--- config.mk ---
export PLATFORM = ihp-sg13g2
export DESIGN_NAME = pipe_hazard_ctrl
export DESIGN_NICKNAME = d
export VERILOG_FILES = /design/src/rtl/pipe_hazard_ctrl.sv
export SDC_FILE = /design/constraint.sdc
export NUM_CORES = 1
export LEC_CHECK = 0
export BUFFER_PORTS_ARGS = -buffer_cell sg13g2_buf_2
export CORE_MARGIN = 22
export CORE_UTILIZATION = 54
export CTS_CLUSTER_DIAMETER = 60
export DETAILED_ROUTE_END_ITERATION = 10
export HOLD_SLACK_MARGIN = 0.15
export PLACE_DENSITY = 0.95
export SKIP_CTS_REPAIR_TIMING = 1
export SLEW_MARGIN = 25
export SYNTH_ARGS = -nofsm -noshare
export SYNTH_HDL_FRONTEND = slang
export SYNTH_SLANG_ARGS = --single-unit
--- constraint.sdc ---
create_clock -name clk -period 2 [get_ports clk]
set_input_delay 0 -clock clk [delete_from_list [all_inputs] [get_ports clk]]
set_output_delay 0 -clock clk [all_outputs]
set_load 0.03 [all_outputs]
--- src/rtl/pipe_hazard_ctrl.sv ---
// Pipeline stall/flush controller: load-use and branch-operand interlocks over
// NBACK back-end stages, mul/div hold FSM, ID re-decode flag, stall counter.
module pipe_hazard_ctrl #(
  parameter int NBACK = 3,
  parameter int REGW  = 5,
  parameter int CNTW  = 16,
  localparam int NPR  = NBACK + 1
) (
  input  logic                    clk,
  input  logic                    reset,
  input  logic                    id_valid,
  input  logic                    id_branch,
  input  logic                    id_rs_ren,
  input  logic                    id_rt_ren,
  input  logic [REGW-1:0]         id_rs,
  input  logic [REGW-1:0]         id_rt,
  input  logic                    ex_rs_ren,
  input  logic                    ex_rt_ren,
  input  logic [REGW-1:0]         ex_rs,
  input  logic [REGW-1:0]         ex_rt,
  input  logic                    ex_md_start,
  input  logic                    md_done,
  input  logic [NBACK-1:0]        stg_regwen,
  input  logic [NBACK*REGW-1:0]   stg_wreg,
  input  logic [NBACK-1:0]        stg_ready,
  input  logic                    exc_oc,
  input  logic                    perf_clr,
  output logic [NPR-1:0]          stall,
  output logic [NPR-1:0]          refresh,
  output logic                    id_recode,
  output logic                    md_busy,
  output logic                    md_cancel,
  output logic [CNTW-1:0]         stall_cnt
);

  typedef enum logic {MD_IDLE, MD_BUSY} md_state_e;

  md_state_e        md_state;
  logic [NBACK-1:0] eff_ready;
  logic             ex_haz;
  logic             br_haz;
  logic             md_start;
  logic             md_hold;

  // Scanning oldest to youngest lets the youngest match overwrite older ones.
  function automatic logic src_haz(
    input logic [REGW-1:0]       src,
    input int                    first,
    input logic [NBACK-1:0]      regwen,
    input logic [NBACK*REGW-1:0] wreg,
    input logic [NBACK-1:0]      ready
  );
    logic haz;
    haz = 1'b0;
    for (int k = NBACK - 1; k >= first; k--) begin
      if (regwen[k] && (wreg[k*REGW +: REGW] == src)) haz = !ready[k];
    end
    return haz && (src != '0);
  endfunction

  // The oldest stage is writing back, so its result is always available.
  assign eff_ready = stg_ready | {1'b1, {(NBACK-1){1'b0}}};

  always_comb begin
    ex_haz = (ex_rs_ren && src_haz(ex_rs, 1, stg_regwen, stg_wreg, eff_ready)) ||
             (ex_rt_ren && src_haz(ex_rt, 1, stg_regwen, stg_wreg, eff_ready));
    br_haz = id_valid && id_branch && !ex_haz &&
             ((id_rs_ren && src_haz(id_rs, 0, stg_regwen, stg_wreg, eff_ready)) ||
              (id_rt_ren && src_haz(id_rt, 0, stg_regwen, stg_wreg, eff_ready)));
  end

  assign md_start  = (md_state == MD_IDLE) && ex_md_start && !ex_haz && !exc_oc;
  assign md_hold   = md_start || ((md_state == MD_BUSY) && !md_done && !exc_oc);
  assign md_busy   = (md_state == MD_BUSY);
  assign md_cancel = (md_state == MD_BUSY) && exc_oc && !reset;

  // NOTE: every output gets a default before the priority chain so no path
  // leaves a bit unassigned, which would otherwise infer a latch.
  always_comb begin
    stall   = '0;
    refresh = '0;
    if (exc_oc) begin
      refresh = {1'b0, {(NPR-1){1'b1}}};
    end else if (ex_haz || md_hold) begin
      stall[0]   = 1'b1;
      stall[1]   = 1'b1;
      refresh[2] = 1'b1;
    end else if (br_haz) begin
      stall[0]   = 1'b1;
      refresh[1] = 1'b1;
    end else begin
      refresh[1] = !id_valid;
    end
  end

  // NOTE: state uses non-blocking assignments so every register samples
  // pre-edge values regardless of statement order.
  always_ff @(posedge clk) begin
    if (reset) begin
      md_state  <= MD_IDLE;
      id_recode <= 1'b0;
      stall_cnt <= '0;
    end else begin
      case (md_state)
        MD_IDLE: if (md_start) md_state <= MD_BUSY;
        MD_BUSY: if (md_done || exc_oc) md_state <= MD_IDLE;
        default: md_state <= MD_IDLE;
      endcase
      id_recode <= !exc_oc && (ex_haz || md_hold || br_haz);
      if (perf_clr)
        stall_cnt <= '0;
      else if (stall[0] && (stall_cnt != {CNTW{1'b1}}))
        stall_cnt <= stall_cnt + {{(CNTW-1){1'b0}}, 1'b1};
    end
  end

endmodule
==> results.sh <==
export IMPL_yosysUniqueCellTypes=35
export IMPL_cts_max_path_buffers=2
export IMPL_cts_tree="built"
export IMPL_io_buffers=69
export IMPL_cp_arrival_ns=1.71
export IMPL_worstSetupStartpointType="register"
export IMPL_metal4_usage=0
export IMPL_root_buffer="buf_4"
export IMPL_cts_max_level=2
export IMPL_r2r_start="stall_cnt[0]"
export IMPL_netlist_area_leader_share=0.301
export IMPL_die_h_um=118
export IMPL_reg2regPathDepth=7
export IMPL_dieWidth_um=118
export IMPL_synth_xor_area_frac=0.148
export IMPL_endpoint="stall_cnt[6]"
export IMPL_coreArea_um2=5270
export IMPL_synth_top_cell_by_area="dfrbpq_1"
export IMPL_synth_most_common_cell="o21ai_1"
export IMPL_relSlewSlack=0.895
export IMPL_critPathLaunch="stall_cnt[0]"
export IMPL_cpPeakStageDelay_ns=0.27
export IMPL_finalCriticalPeriod_ns=1.64
export IMPL_p_leak_nw=115
export IMPL_routabilityCongestion=0.517
export IMPL_diodes=0
export IMPL_routedWlPerCell_um=24.4
export IMPL_syn_inst=197
export IMPL_power_density_nw_per_um2=218
export IMPL_r2r_slack_ns=0.36
export IMPL_synthTopCellsByArea="dfrbpq_1 (30%), xor2_1 (8.9%), o21ai_1 (6.2%), a21oi_2 (5.9%), xnor2_1 (5.9%)"
export IMPL_synth_seq_area_share=0.301
export IMPL_synth_area_um2=2930
export IMPL_avgSynthCellArea_um2=14.9
export IMPL_drv_fanout=0
export IMPL_tightest_slew_ns=0.262
export IMPL_synthSimpleGateAreaFrac=0.302
export IMPL_hold_depth=5
export IMPL_top_usage_layer="Metal2"
export IMPL_post_dp_hpwl_mm=5.99
export IMPL_path_class="register to register"
export IMPL_hold_viol=0
export IMPL_cts_buffers=5
export IMPL_vdd_drop_max_mv=1.73
export IMPL_min_path_type="input pin to register"
export IMPL_fin_nets=345
export IMPL_crit_top_cell="and4_1"
export IMPL_well_tap_count=0
export IMPL_synthTopCellsByCount="o21ai_1 (20), dfrbpq_1 (18), xor2_1 (18), or3_1 (13)"
export IMPL_final_setup_tns_ns=0
export IMPL_drt_iter0_drc=91
export IMPL_pin_count=80
export IMPL_cpMaxStageDelayCell="nor2_1"
export IMPL_clock_sinks=18
export IMPL_fin_worst_skew_ns=0.00307
export IMPL_wirelength_mm=7.12
export IMPL_crit_fanout=7
export IMPL_dp_cells=281
export IMPL_status="finished clean"
export IMPL_endpoint_kind="register"
export IMPL_rsz0062_at_grt="false"
export IMPL_firstDrtPassIters=4
export IMPL_synth_comb_area_leader="simple AND/OR/NAND/NOR gates"
export IMPL_dieArea_um2=13900
export IMPL_viasPerCell=5.63
export IMPL_synth_ff_type="dfrbpq_1"
export IMPL_stdcell_count=292
export IMPL_row_count=19
export IMPL_period_share=0.821
export IMPL_initial_core_util=0.556
export IMPL_overflow=0
export IMPL_drv_slew=0
export IMPL_clkTransAtPathRegs_ns=0.04
export IMPL_metal3_usage=0.0973
export IMPL_worst_slack_ns=0.358
export IMPL_drc=0
export IMPL_antenna_left=0
export IMPL_grt_pass1_wl_mm=10.9
export IMPL_yosysWarnings=1
export IMPL_gr_usage_metal2=0.207
export IMPL_ys_ff_latch=18
export IMPL_critPathRequiredTime_ns=2.07
export IMPL_syn_to_final_growth_pct=27.7
export IMPL_r2r_end="stall_cnt[6]"
export IMPL_finalSetupViolCount=0
export IMPL_muxShareOfSynthArea=0.0186
export IMPL_fmax_mhz=609
export IMPL_vias=1643
export IMPL_worstPathCellList="and4_1, and4_1, nand3_1, nor2_1, or2_1, o21ai_1, a21oi_2"
export IMPL_drv_cap=0
export IMPL_pre_cts_ws_ns=0.372
export IMPL_antenna_found_initial=0
export IMPL_grt_use_total=0.0724
export IMPL_clk_latency_ns=0.19
export IMPL_synth_compound_area_share=0.150
export IMPL_drive_gt1_frac=0.322
export IMPL_grt_max_degree=9
export IMPL_grt_pass1_vias=1662
-- cells by family (layout without fill, tap and decap cells) --
kind of cell           after synthesis  in the layout
flip-flops                          18             18
buffers and inverters               23             99
other                                2             21
AND/OR/NAND/NOR                     81             81
multiplexers                         3              3
AO/OA/AOI/OAI                       40             40
XOR/XNOR                            30             30
-- routing by layer --
metal / up-vias / wire length [µm]
Metal5: - / 0
Metal3: 43 / 2650
Metal2: 723 / 4250
Metal1: 877 / -
Metal4: 0 / 215
-- critical path: cells and delay by family (launching register included) --
family           cells  cell delay, ns
AND/OR/NAND/NOR      5            1.12
AO/OA/AOI/OAI        2            0.14
flip-flops           1            0.25
-- worst min-delay path by stage --
| stage | from | endpoint | slack [ns] |
|---|---|---|---|
| after global routing | id_rt_ren | id_recode | 0.30 |
| after global placement | reset | md_busy | 0.15 |
| after floorplan | reset | id_recode | 0.06 |
| final | id_rt_ren | id_recode | 0.27 |
| after CTS | reset | md_busy | -0.04 |
| after detailed placement | reset | md_busy | 0.16 |
-- cells in the final DEF (no fill, tap or decap), types with 4 or more instances in the layout --
cell type	count
buf_1	9
nor2_1	7
or2_1	4
dlygate4sd3_1	4
buf_2	69
a21oi_1	4
buf_4	5
dfrbpq_1	18
inv_1	12
a21oi_2	12
tiehi	18
nor3_1	6
nand4_1	6
nor4_1	4
xnor2_1	12
or3_1	13
o21ai_1	20
nand2_1	5
and2_1	7
nand3_1	7
xor2_1	18
-- final cells by class --
cell class	count	area (µm²)
Clock inverter	2	10.9
Tie cell	21	152
Clock buffer	5	72.6
Timing Repair Buffer	82	757
Multi-Input combinational cell	154	1820
Sequential cell	18	882
Inverter	10	54.4
Fill cell	274	1530
-- metrics by stage --
| step | hold slack, ns | instance area, µm² | total power, mW | util |
|---|---|---|---|---|
| 2_1_floorplan | 0.0581 | 3070 | 0.587 | - |
| 3_3_place_gp | 0.152 | 3600 | 0.633 | 0.682 |
| 3_5_place_dp | 0.161 | 3600 | 0.639 | 0.682 |
| 4_1_cts | -0.0363 | 3680 | 0.818 | 0.698 |
| 5_1_grt | 0.296 | 3750 | 0.854 | 0.710 |
| 6_report | 0.266 | 3750 | 0.819 | 0.710 |
-- where the power goes --
part | total (mW) | internal [mW] | switching (mW)
Combinational | 0.150 | 0.0655 | 0.0844
Sequential | 0.491 | 0.489 | 0.00139
Clock | 0.178 | 0.0947 | 0.0832
-- state kept, by name, indices dropped and copies added, names as in the netlist --
name       count
stall_cnt     16
id_recode      1
md_busy        1
Power figures use the tool's default switching activity.
